### src/rtl/if_id_queue_if.sv
// Fetch/decode handshake bundle for the IF/ID instruction queue.
// The queue uses the slave modport; the fetch/decode side uses master.
interface if_id_queue_if #(
    parameter int XLEN  = 32,
    parameter int DEPTH = 2
);
    // Fetch side
    logic                         in_valid;
    logic                         in_ready;
    logic [XLEN-1:0]              pc_in;
    logic [XLEN-1:0]              pc_4_in;
    logic [XLEN-1:0]              instr_in;

    // Pipeline control
    logic                         flush;
    logic                         stall;

    // Decode side
    logic                         out_valid;
    logic [XLEN-1:0]              pc_out;
    logic [XLEN-1:0]              pc_4_out;
    logic [XLEN-1:0]              instr_out;
    logic [$clog2(DEPTH+1)-1:0]   count;

    modport master (
        output in_valid, pc_in, pc_4_in, instr_in, flush, stall,
        input  in_ready, out_valid, pc_out, pc_4_out, instr_out, count
    );

    modport slave (
        input  in_valid, pc_in, pc_4_in, instr_in, flush, stall,
        output in_ready, out_valid, pc_out, pc_4_out, instr_out, count
    );
endinterface

### src/rtl/if_id_queue.sv
// DEPTH-entry FIFO between fetch and decode. Fetch pushes {pc, pc+4, instr}
// with valid/ready; decode pops unless stalled; flush empties the queue.
// Outputs are decoded purely from registered state (no in->out bypass).
module if_id_queue #(
    parameter int              XLEN     = 32,
    parameter int              DEPTH    = 2,
    parameter logic [XLEN-1:0] NOP_INSN = XLEN'(32'h00000013)
) (
    input logic          clk,
    input logic          reset,
    if_id_queue_if.slave bus
);
    localparam int PTR_W = $clog2(DEPTH);
    localparam int CNT_W = $clog2(DEPTH + 1);

    typedef struct packed {
        logic [XLEN-1:0] pc;
        logic [XLEN-1:0] pc_4;
        logic [XLEN-1:0] instr;
    } entry_t;

    entry_t           storage [DEPTH];
    logic [PTR_W-1:0] rd_ptr;
    logic [PTR_W-1:0] wr_ptr;
    logic [CNT_W-1:0] cnt;

    logic full;
    logic empty;
    logic push;
    logic pop;

    assign full  = (cnt == CNT_W'(DEPTH));
    assign empty = (cnt == '0);
    assign push  = bus.in_valid & ~full;
    assign pop   = ~empty & ~bus.stall;

    assign bus.in_ready  = ~full;
    assign bus.out_valid = ~empty;
    assign bus.count     = cnt;

    // Write the fetched entry into the tail slot; a push coinciding with
    // reset or flush is dropped and must leave the slot untouched.
    // NOTE: storage carries no reset; pointers and cnt alone define which
    // slots are live, so clearing the array would only cost reset fan-out.
    always_ff @(posedge clk) begin
        if (!reset && !bus.flush && push) begin
            storage[wr_ptr] <= '{pc: bus.pc_in, pc_4: bus.pc_4_in, instr: bus.instr_in};
        end
    end

    // Pointer and occupancy update: reset > flush > push/pop.
    // NOTE: sequential state uses non-blocking assignments so every register
    // sees pre-edge values regardless of statement order.
    always_ff @(posedge clk) begin
        if (reset || bus.flush) begin
            rd_ptr <= '0;
            wr_ptr <= '0;
            cnt    <= '0;
        end else begin
            // DEPTH is a power of two, so natural overflow wraps the pointers.
            if (push) wr_ptr <= wr_ptr + PTR_W'(1);
            if (pop)  rd_ptr <= rd_ptr + PTR_W'(1);
            case ({push, pop})
                2'b10:   cnt <= cnt + CNT_W'(1);
                2'b01:   cnt <= cnt - CNT_W'(1);
                default: cnt <= cnt;
            endcase
        end
    end

    // Head entry to decode; an empty queue presents a NOP with zero pcs.
    // NOTE: defaults first so every path assigns every output (no latch).
    always_comb begin
        bus.pc_out    = '0;
        bus.pc_4_out  = '0;
        bus.instr_out = NOP_INSN;
        if (!empty) begin
            bus.pc_out    = storage[rd_ptr].pc;
            bus.pc_4_out  = storage[rd_ptr].pc_4;
            bus.instr_out = storage[rd_ptr].instr;
        end
    end
endmodule

### src/flat_wrapper.sv
// flat-port wrapper written by rule: the top's interface ports become plain ports
module if_id_queue_flat 
#(
    parameter int              XLEN     = 32,
    parameter int              DEPTH    = 2,
    parameter logic [XLEN-1:0] NOP_INSN = XLEN'(32'h00000013)
)
  (clk, reset, bus_in_valid, bus_pc_in, bus_pc_4_in, bus_instr_in, bus_flush, bus_stall, bus_in_ready, bus_out_valid, bus_pc_out, bus_pc_4_out, bus_instr_out, bus_count);
  if_id_queue_if #(.XLEN(XLEN), .DEPTH(DEPTH)) bus_i ();
  input logic clk;
  input logic reset;
  input wire logic [$bits(bus_i.in_valid)-1:0] bus_in_valid;
  input wire logic [$bits(bus_i.pc_in)-1:0] bus_pc_in;
  input wire logic [$bits(bus_i.pc_4_in)-1:0] bus_pc_4_in;
  input wire logic [$bits(bus_i.instr_in)-1:0] bus_instr_in;
  input wire logic [$bits(bus_i.flush)-1:0] bus_flush;
  input wire logic [$bits(bus_i.stall)-1:0] bus_stall;
  output wire logic [$bits(bus_i.in_ready)-1:0] bus_in_ready;
  output wire logic [$bits(bus_i.out_valid)-1:0] bus_out_valid;
  output wire logic [$bits(bus_i.pc_out)-1:0] bus_pc_out;
  output wire logic [$bits(bus_i.pc_4_out)-1:0] bus_pc_4_out;
  output wire logic [$bits(bus_i.instr_out)-1:0] bus_instr_out;
  output wire logic [$bits(bus_i.count)-1:0] bus_count;
  assign bus_i.in_valid = bus_in_valid;
  assign bus_i.pc_in = bus_pc_in;
  assign bus_i.pc_4_in = bus_pc_4_in;
  assign bus_i.instr_in = bus_instr_in;
  assign bus_i.flush = bus_flush;
  assign bus_i.stall = bus_stall;
  assign bus_in_ready = bus_i.in_ready;
  assign bus_out_valid = bus_i.out_valid;
  assign bus_pc_out = bus_i.pc_out;
  assign bus_pc_4_out = bus_i.pc_4_out;
  assign bus_instr_out = bus_i.instr_out;
  assign bus_count = bus_i.count;
  if_id_queue #(.XLEN(XLEN), .DEPTH(DEPTH), .NOP_INSN(NOP_INSN)) u_core (.clk(clk), .reset(reset), .bus(bus_i));
endmodule
### config.mk
export PLATFORM = asap7
export DESIGN_NAME = if_id_queue_flat
export DESIGN_NICKNAME = d
export VERILOG_FILES = /design/src/rtl/if_id_queue_if.sv /design/src/rtl/if_id_queue.sv /design/src/flat_wrapper.sv
export SDC_FILE = /design/constraint.sdc
export NUM_CORES = 1
export LEC_CHECK = 0
export BUFFER_PORTS_ARGS = -buffer_cell BUFx2_ASAP7_75t_R
export CAP_MARGIN = 20
export CORE_AREA = 1 1 13.6 18.7
export CORNER = TC
export DETAILED_ROUTE_END_ITERATION = 12
export DIE_AREA = 0 0 14.6 19.7
export PLACE_DENSITY_LB_ADDON = 0.2
export SYNTH_ARGS = -nofsm -noshare
export SYNTH_HDL_FRONTEND = slang
export SYNTH_SLANG_ARGS = --single-unit
### constraint.sdc
# times in ps, capacitances in fF
create_clock -name clk -period 640 [get_ports clk]
set_input_delay 96 -clock clk [delete_from_list [all_inputs] [get_ports clk]]
set_output_delay 96 -clock clk [all_outputs]
set_load 5 [all_outputs]
==> impl_metrics.tcl, run 1 <==
set metrics [dict create \
    outcome "complete, no violations" \
    seq_power_share 0.508 \
    grt_setup_unrepaired "no" \
    place.gp.congestion 0.5576 \
    clk_pin_slew_ps 20 \
    netlist_instances 983 \
    die_h_um 19.70 \
    grt_use_m2 0.2140 \
    p_sw_uw 292.0 \
    pre_cts_ws_ps 227.0 \
    slowest_stage "DFFHQNx3" \
    drt_iter0_drc 213 \
    path_max_fanout 86 \
    wire_per_inst_um 1.932 \
    clock.fmax_mhz 1868 \
    power_density_mw_per_mm2 7414 \
    synth_commonest_cells "DFFHQNx1 (197), NAND2x1 (196), OA21x2 (99), AOI21x1 (96), INVx1 (96)" \
    min_path_type "input pin to flip-flop" \
    ys_ff_latch 197 \
    slowest_delay_ps 128 \
    port_buffers 200 \
    worst_slew_pin_slew_ps 246.6 \
    ff2ff_path_depth 4 \
    synthTopCellsByArea "DFFHQNx1 (44%), NAND2x1 (13%), AOI21x1 (8.7%)" \
    fillers 1193 \
    synth_top_cell_area_share 0.4439 \
    setup_viol 0 \
    synth_flop_cell "DFFHQNx1" \
    synth_cell_type_count 22 \
    clk_path_buf_depth 2 \
    netlist_area_um2 129.4 \
    core_um2 219.9 \
    power_mw 1.093 \
    vias 8852 \
    htree_levels 4 \
    relSlewSlack 0.2295 \
    wirelength_um 2448 \
    cts_setup_buffers 0 \
    busiest_layer "M3" \
    synth_nets 1084 \
    required_ps 544 \
    utilization 0.6704 \
    arrival_ps 439 \
    hold_depth 2 \
    nets 1226 \
    critPathKind "flip-flop to output port" \
    die_w_um 14.60 \
    cts_resized 0 \
    clk_latency_ps 85 \
    grt_overflow 0 \
    p_leak_nw 129.0 \
    grt_pass1_wl_um 3890 \
    drv_cap 0 \
    cts_tree "built" \
    drt-pass1-iter-count 4 \
    yosysMostFrequentCell "DFFHQNx1" \
    ant_nets 0 \
    holdBufCountCts 0 \
    ios 201 \
    internal_power_uw 800.8 \
    critical_path.top_delay_family "flip-flops" \
    grt_max_degree 111 \
    finClkSkew_ps 4.948 \
    period_minus_slack_ps 535.4 \
    crit_chain "BUFx10 -> OA211x2 -> BUFx2" \
    numCtsBuffers 17 \
    setup_ws_ps 104.6 \
    syn_avg_cell_area_um2 0.1317 \
    n_antenna_cell 0 \
    hold_viol 0 \
    netSwitchingFraction 0.2672 \
    grt_use_total 0.1045 \
    crit_path_start_kind "flip-flop" \
    rows 65 \
    synth_top_area_cell "DFFHQNx1" \
    remaining_drc_errors 0 \
    layout-drive-gt1-share 0.4195 \
    die-area_um2 287.6 \
    cp_num_buf_inv 2 \
    drv_slew 0 \
    grt_pass1_vias 8397 \
    dp_hpwl_um 1597 \
    root_buffer "BUFx4" \
    ys_seq_area_frac 0.4439 \
    finalSetupTns_ps 0 \
    yosys_warnings 1 \
    end_kind "output port" \
    start_util 0.5886 \
    pwr-share-comb 0.221 \
    grt.m4_usage 0.03498 \
    syn2layout_area_growth_pct 13.90 \
    clock_sinks 197 \
    use_m3 0.2185 \
    vias_per_cell 6.987 \
    clkPwrFrac 0.271 \
    peakVddDrop_v 0.002357 \
    fin_crit_sh 0.8366 \
    cp.depth 3 \
    async_flop_share 0 \
]
==> layout make-up <==
type                    instances  area (µm²)  area share
multi-input cells             603       60.57      0.4109
flip-flops and latches        197       57.50      0.3901
repair buffers                208       15.69      0.1064
clock buffers                  26       5.118     0.03472
inverters                      98       4.345     0.02948
well taps                     130       3.791     0.02572
clock inverters                 5      0.3937    0.002671
==> worst reg2reg max path: stages, from the launching register on <==
cell and delay, ps:
DFFHQNx1 81, INVx4 19, OA211x2 33, AND2x4 71
AO21x2 103
==> cells in the final DEF, fill, tap and decap left out, types with 3 or more instances in the layout <==
cell type	n
BUFx2	206
NAND2x1	196
DFFHQNx1	195
OA21x2	99
INVx1	96
AOI21x1	96
OA211x2	95
AO21x1	71
AO21x2	30
BUFx10	17
AND2x2	6
BUFx6f	5
INVx3	4
BUFx24	3
==> flip-flops by register name, summed over array words and instances, names as in the netlist, named ones only <==
register,flops
u_core.wr_ptr,1
u_core.rd_ptr,1
u_core.storage,192
u_core.bus.count,2
==> routing by layer <==
layer,wire (µm),part of all wire
M2,865,0.35
M3,1214,0.50
M4,226,0.092
M5,142,0.058
M6,0,0
M7,0,0
==> through the flow <==
stage | hold slack, ps | cell area, µm² | cells
global route | 25.30 | 147.4 | 1267
detailed placement | 65.19 | 141.9 | 1236
finish | 30.24 | 147.4 | 1267
global placement | 65.26 | 141.9 | 1236
CTS | 28.70 | 147.4 | 1267
floorplan | 64.21 | 129.4 | 983
==> final timing paths <==
kind / startpoint / endpoint / slack (ps)
worst max-delay path: flip-flop / bus_pc_4_out[13] / 105
worst min-delay path: bus_pc_in[10] / u_core.storage[0][74] / 30
worst max register to register: u_core.bus.count[0] / u_core.storage[0][56] / 320
worst min register to register: u_core.storage[1][81] / u_core.storage[1][81] / 66
==> power groups by stage <==
stage,clock network (mW),logic (mW),registers (mW)
5_1_grt,0.307,0.255,0.559
6_report,0.296,0.242,0.555
3_5_place_dp,0,0.242,0.568
4_1_cts,0.298,0.243,0.556
3_3_place_gp,0,0.240,0.567
2_1_floorplan,0,0.211,0.561
==> kinds of logic after synthesis <==
family / after synthesis / share of synthesized area
AOI/OAI and AO/OA: 392 / 0.3237
and+or+nand+nor: 209 / 0.1418
DFF: 197 / 0.4439
buffers and inverters: 183 / 0.08810
xor gates and xnor gates: 2 / 0.002479
Power figures use the tool's default switching activity.
==> run 2: changes to the inputs <==
--- a/config.mk
+++ b/config.mk
@@ -7,10 +7,10 @@
 export LEC_CHECK = 0
 export BUFFER_PORTS_ARGS = -buffer_cell BUFx2_ASAP7_75t_R
 export CAP_MARGIN = 20
-export CORE_AREA = 1 1 13.6 18.7
+export CORE_AREA = 1 1 14 19.3
 export CORNER = TC
 export DETAILED_ROUTE_END_ITERATION = 12
-export DIE_AREA = 0 0 14.6 19.7
+export DIE_AREA = 0 0 15 20.3
 export PLACE_DENSITY_LB_ADDON = 0.2
 export SYNTH_ARGS = -nofsm -noshare
 export SYNTH_HDL_FRONTEND = slang
==> constraint.sdc (replaced) <==
# times in ps, capacitances in fF
create_clock -name clk -period 499 [get_ports clk]
set_input_delay 74.85 -clock clk [delete_from_list [all_inputs] [get_ports clk]]
set_output_delay 74.85 -clock clk [all_outputs]
set_load 5 [all_outputs]
==> impl_metrics.tcl, run 2 (synthesized netlist as in run 1, its figures left out) <==
set metrics [dict create \
    holdBufCountCts 0 \
    path_max_fanout 72 \
    grt_setup_unrepaired "no" \
    clock.fmax_mhz 2234 \
    n_antenna_cell 0 \
    power_mw 1.424 \
    critPathKind "flip-flop to output port" \
    clock_sinks 197 \
    dp_hpwl_um 1565 \
    vias 8776 \
    numCtsBuffers 17 \
    drv_slew 0 \
    dp.cells 1242 \
    final_common_cell "BUFx2" \
    grt_use_total 0.09728 \
    finClkSkew_ps 4.817 \
    grt_pass1_vias 8234 \
    largest_register "u_core.storage" \
    die_h_um 20.30 \
    port_buffers 200 \
    relSlewSlack 0.04750 \
    root_buffer "BUFx4" \
    die-area_um2 304.5 \
    wire_per_inst_um 1.906 \
    period_minus_slack_ps 447.6 \
    vias_per_cell 6.905 \
    place.gp.congestion 0.5619 \
    final_cell_mix "BUFx2 (203), NAND2x1 (196), DFFHQNx1 (195), OA21x2 (99)" \
    fin_crit_sh 0.8971 \
    fillers 1299 \
    drv_cap 0 \
    crit_chain "NAND2x1 -> BUFx3 -> OA211x2 -> BUFx2" \
    start_util 0.5520 \
    clk_latency_ps 85 \
    worst_slew_pin_slew_ps 304.8 \
    nets 1228 \
    hold_viol 0 \
    clk_pin_slew_ps 17 \
    register_area_um2 57.50 \
    end_kind "output port" \
    required_ps 424 \
    outcome "complete, no violations" \
    ios 201 \
    largest_reg_flops 192 \
    crit_path_start_kind "flip-flop" \
    ff2ff_path_depth 5 \
    cts_tree "built" \
    arrival_ps 373 \
    cts_setup_buffers 0 \
    finalSetupTns_ps 0 \
    r2r_start "u_core.wr_ptr" \
    drt-pass1-iter-count 4 \
    fin_cells 1271 \
    core_um2 234.4 \
    ant_nets 0 \
    setup_viol 0 \
    die_w_um 15 \
    multi_input_area_um2 60.57 \
    hold_depth 2 \
    grt_max_degree 107 \
    peakVddDrop_v 0.003263 \
    hold_start "bus_pc_in[8]" \
    utilization 0.6320 \
    drt_iter0_drc 220 \
    cts_resized 0 \
    slowest_delay_ps 83 \
    layout-drive-gt1-share 0.4195 \
    reg2reg_to "u_core.storage[1][23]" \
    slowest_stage "DFFHQNx1" \
    clk_path_buf_depth 2 \
    reg2reg_slack_ps 154 \
    rows 67 \
    p_leak_nw 130.4 \
    grt_overflow 0 \
    min_to "u_core.storage[0][72]" \
    syn2layout_area_growth_pct 14.49 \
    wirelength_um 2422 \
    remaining_drc_errors 0 \
    grt_pass1_wl_um 3861 \
    min_path_type "input pin to flip-flop" \
    htree_levels 4 \
    power_density_mw_per_mm2 9614 \
]
-- run 2: cell count changes in the layout (fill, tap and decap cells not counted), sizes merged --
cell,before,now
INV,103,101
BUF,234,236
-- run 2: critical path: cells and delay by family (launching register included) --
kind	cells	cell delay [ps]
DFF	1	83
buffers and inverters	2	85
AOI/OAI and AO/OA	1	74
and+or+nand+nor	1	20
-- run 2: per-stage QoR --
step | setup WS (ps) | area [µm²] | hold WS [ps]
after floorplan | 192.9 | 129.4 | 64.21
after global placement | 154.4 | 142.2 | 65.26
after detailed placement | 151.1 | 142.2 | 65.33
after CTS | 56.84 | 148.2 | 7.165
after global routing | 36.16 | 148.2 | 4.477
final | 51.37 | 148.2 | 10.55
-- run 2: metal layers --
metal,routed length (µm),part of all wire,global-route usage
M7,0,0,0
M6,0,0,0
M5,127,0.052,0.03640
M4,211,0.087,0.03326
M3,1178,0.49,0.1972
M2,905,0.37,0.2083
-- run 2: how the worst max path moves through the flow --
stage                              startpoint  depth (start not counted)  slack [ps]                end
after global routing      u_core.bus.count[0]                          4          36   bus_pc_4_out[14]
after detailed placement  u_core.bus.count[0]                          4         151  bus_instr_out[31]
after global placement    u_core.bus.count[0]                          4         154  bus_instr_out[31]
final                     u_core.bus.count[0]                          4          51   bus_pc_4_out[14]
after CTS                 u_core.bus.count[0]                          4          57  bus_instr_out[31]
after floorplan           u_core.bus.count[0]                          5         193  bus_instr_out[25]
-- run 2: where the power goes --
| group | leakage, nW | internal (mW) | switching, mW |
|---|---|---|---|
| combinational | 76.6 | 0.180 | 0.130 |
| clock | 8.85 | 0.241 | 0.164 |
| sequential | 44.9 | 0.632 | 0.0788 |
-- run 2: final cells by class --
class	instances	share of cell area
clock buffers	26	0.03818
repair buffers	210	0.1075
flip-flops and latches	197	0.3881
clock inverters	3	0.001771
inverters	98	0.02932
well taps	134	0.02637
multi-input cells	603	0.4088
==> run 3: changes to the inputs <==
--- a/config.mk
+++ b/config.mk
@@ -7,10 +7,13 @@
 export LEC_CHECK = 0
 export BUFFER_PORTS_ARGS = -buffer_cell BUFx2_ASAP7_75t_R
 export CAP_MARGIN = 20
-export CORE_AREA = 1 1 14 19.3
+export CELL_PAD_IN_SITES_DETAIL_PLACEMENT = 2
+export CELL_PAD_IN_SITES_GLOBAL_PLACEMENT = 2
+export CORE_AREA = 1 1 17.2 23.8
 export CORNER = TC
+export CTS_CLUSTER_DIAMETER = 10
 export DETAILED_ROUTE_END_ITERATION = 12
-export DIE_AREA = 0 0 15 20.3
+export DIE_AREA = 0 0 18.2 24.8
 export PLACE_DENSITY_LB_ADDON = 0.2
 export SYNTH_ARGS = -nofsm -noshare
 export SYNTH_HDL_FRONTEND = slang
==> impl_metrics.tcl, run 3 (synthesized netlist as in run 1, its figures left out) <==
set metrics [dict create \
    power_density_mw_per_mm2 10240 \
    grt_overflow 0 \
    critPathKind "flip-flop to output port" \
    pre_cts_ws_ps 154.4 \
    die_w_um 18.20 \
    fin_crit_sh 0.8850 \
    ant_nets 0 \
    finalSetupTns_ps 0 \
    n_antenna_cell 0 \
    setup_ws_ps 57.39 \
    clk_latency_ps 81 \
    hold_start "bus_instr_in[19]" \
    wirelength_um 3015 \
    start_util 0.3534 \
    holdBufCountCts 0 \
    largest_reg_flops 192 \
    hold_viol 0 \
    drt-pass1-iter-count 3 \
    relSlewSlack 0.2195 \
    grt_pass1_wl_um 4660 \
    grt_max_degree 100 \
    wire_per_inst_um 2.307 \
    outcome "complete, no violations" \
    p_leak_nw 135.0 \
    worst_slew_pin_slew_ps 249.8 \
    clock_sinks 197 \
    fin_cells 1307 \
    finClkSkew_ps 6.764 \
    rows 84 \
    fillers 2188 \
    htree_levels 4 \
    clk_pin_slew_ps 16 \
    place.gp.congestion 0.5212 \
    setup_viol 0 \
    drt_iter0_drc 178 \
    drv_slew 0 \
    crit_path_start_kind "flip-flop" \
    syn2layout_area_growth_pct 17.49 \
    die-area_um2 451.4 \
    grt_use_total 0.08184 \
    ff2ff_path_depth 5 \
    wl_m3_um 1402 \
    remaining_drc_errors 0 \
    reg2reg_to "u_core.storage[1][22]" \
    wl_m2_um 1219 \
    root_buffer "BUFx8" \
    vias_per_cell 6.784 \
    end_kind "output port" \
    final_common_cell "BUFx2" \
    port_buffers 200 \
    arrival_ps 367 \
    clock.fmax_mhz 2264 \
    cts_setup_buffers 0 \
    final_cell_mix "BUFx2 (203), NAND2x1 (196), DFFHQNx1 (195), OA21x2 (99)" \
    dp.cells 1276 \
    cts_tree "built" \
    min_to "u_core.storage[0][19]" \
    period_minus_slack_ps 441.6 \
    min_path_type "input pin to flip-flop" \
    r2r_start "u_core.wr_ptr" \
    power_mw 1.557 \
    cts_resized 0 \
    peakVddDrop_v 0.003651 \
    core_um2 366.2 \
    dp_hpwl_um 1946 \
    reg2reg_slack_ps 135 \
    path_max_fanout 60 \
    clk_path_buf_depth 2 \
    grt_pass1_vias 8842 \
    m4_length_um 266 \
    hold_depth 2 \
    vias 8867 \
    nets 1228 \
    required_ps 424 \
    grt_setup_unrepaired "no" \
    ios 201 \
    die_h_um 24.80 \
    largest_register "u_core.storage" \
    numCtsBuffers 17 \
    layout-drive-gt1-share 0.4205 \
    drv_cap 0 \
]
## run 3: changes by cell type in the layout (fill, tap and decap cells not counted), sizes merged
| cell | change |
|---|---|
| CKINVDC | +2 |
## run 3: per-stage QoR
| step | utilization | hold WS, ps | cell area [µm²] |
|---|---|---|---|
| 4_1_cts | 0.4152 | 11.36 | 152.0 |
| 5_1_grt | 0.4152 | 9.238 | 152.0 |
| 6_report | 0.4152 | 15.38 | 152.0 |
| 3_3_place_gp | 0.3918 | 65.36 | 143.5 |
| 2_1_floorplan | - | 64.21 | 129.4 |
| 3_5_place_dp | 0.3918 | 65.62 | 143.5 |
## run 3: metal layers
layer,part of all wire,up-vias,GRT usage
M7,0,-,0
M4,0.088,111,0.03614
M2,0.40,4841,0.1818
M6,0,0,0
M3,0.47,353,0.1556
M1,-,3558,-
M5,0.042,4,0.02854
## run 3: worst max path at each step
stage | start | endpoint | slack, ps | cells past startpoint
after floorplan | u_core.bus.count[0] | bus_instr_out[25] | 193 | 5
after global placement | flip-flop | bus_instr_out[4] | 151 | 5
after detailed placement | flip-flop | bus_instr_out[4] | 154 | 5
after CTS | flip-flop | bus_instr_out[4] | 64 | 5
after global routing | flip-flop | bus_pc_4_out[18] | 46 | 3
final | flip-flop | bus_pc_out[8] | 57 | 3
## run 3: cell type report
class | count | area [µm²] | area share
Multi-Input combinational cell | 603 | 60.57 | 0.3984
Timing Repair Buffer | 210 | 16.15 | 0.1063
Tap cell | 168 | 4.899 | 0.03222
Clock buffer | 26 | 7.684 | 0.05054
Sequential cell | 197 | 57.50 | 0.3782
Clock inverter | 5 | 0.8894 | 0.005850
Inverter | 98 | 4.345 | 0.02858
## run 3: critical path, cell delays in order, from the launching register on
cell      delay [ps]
DFFHQNx3         107
BUFx10            52
OA211x2           60
BUFx2             29
## run 3: power by group
part / switching, mW / internal [mW]
sequential: 0.0794 / 0.634
combinational: 0.134 / 0.180
clock: 0.195 / 0.334
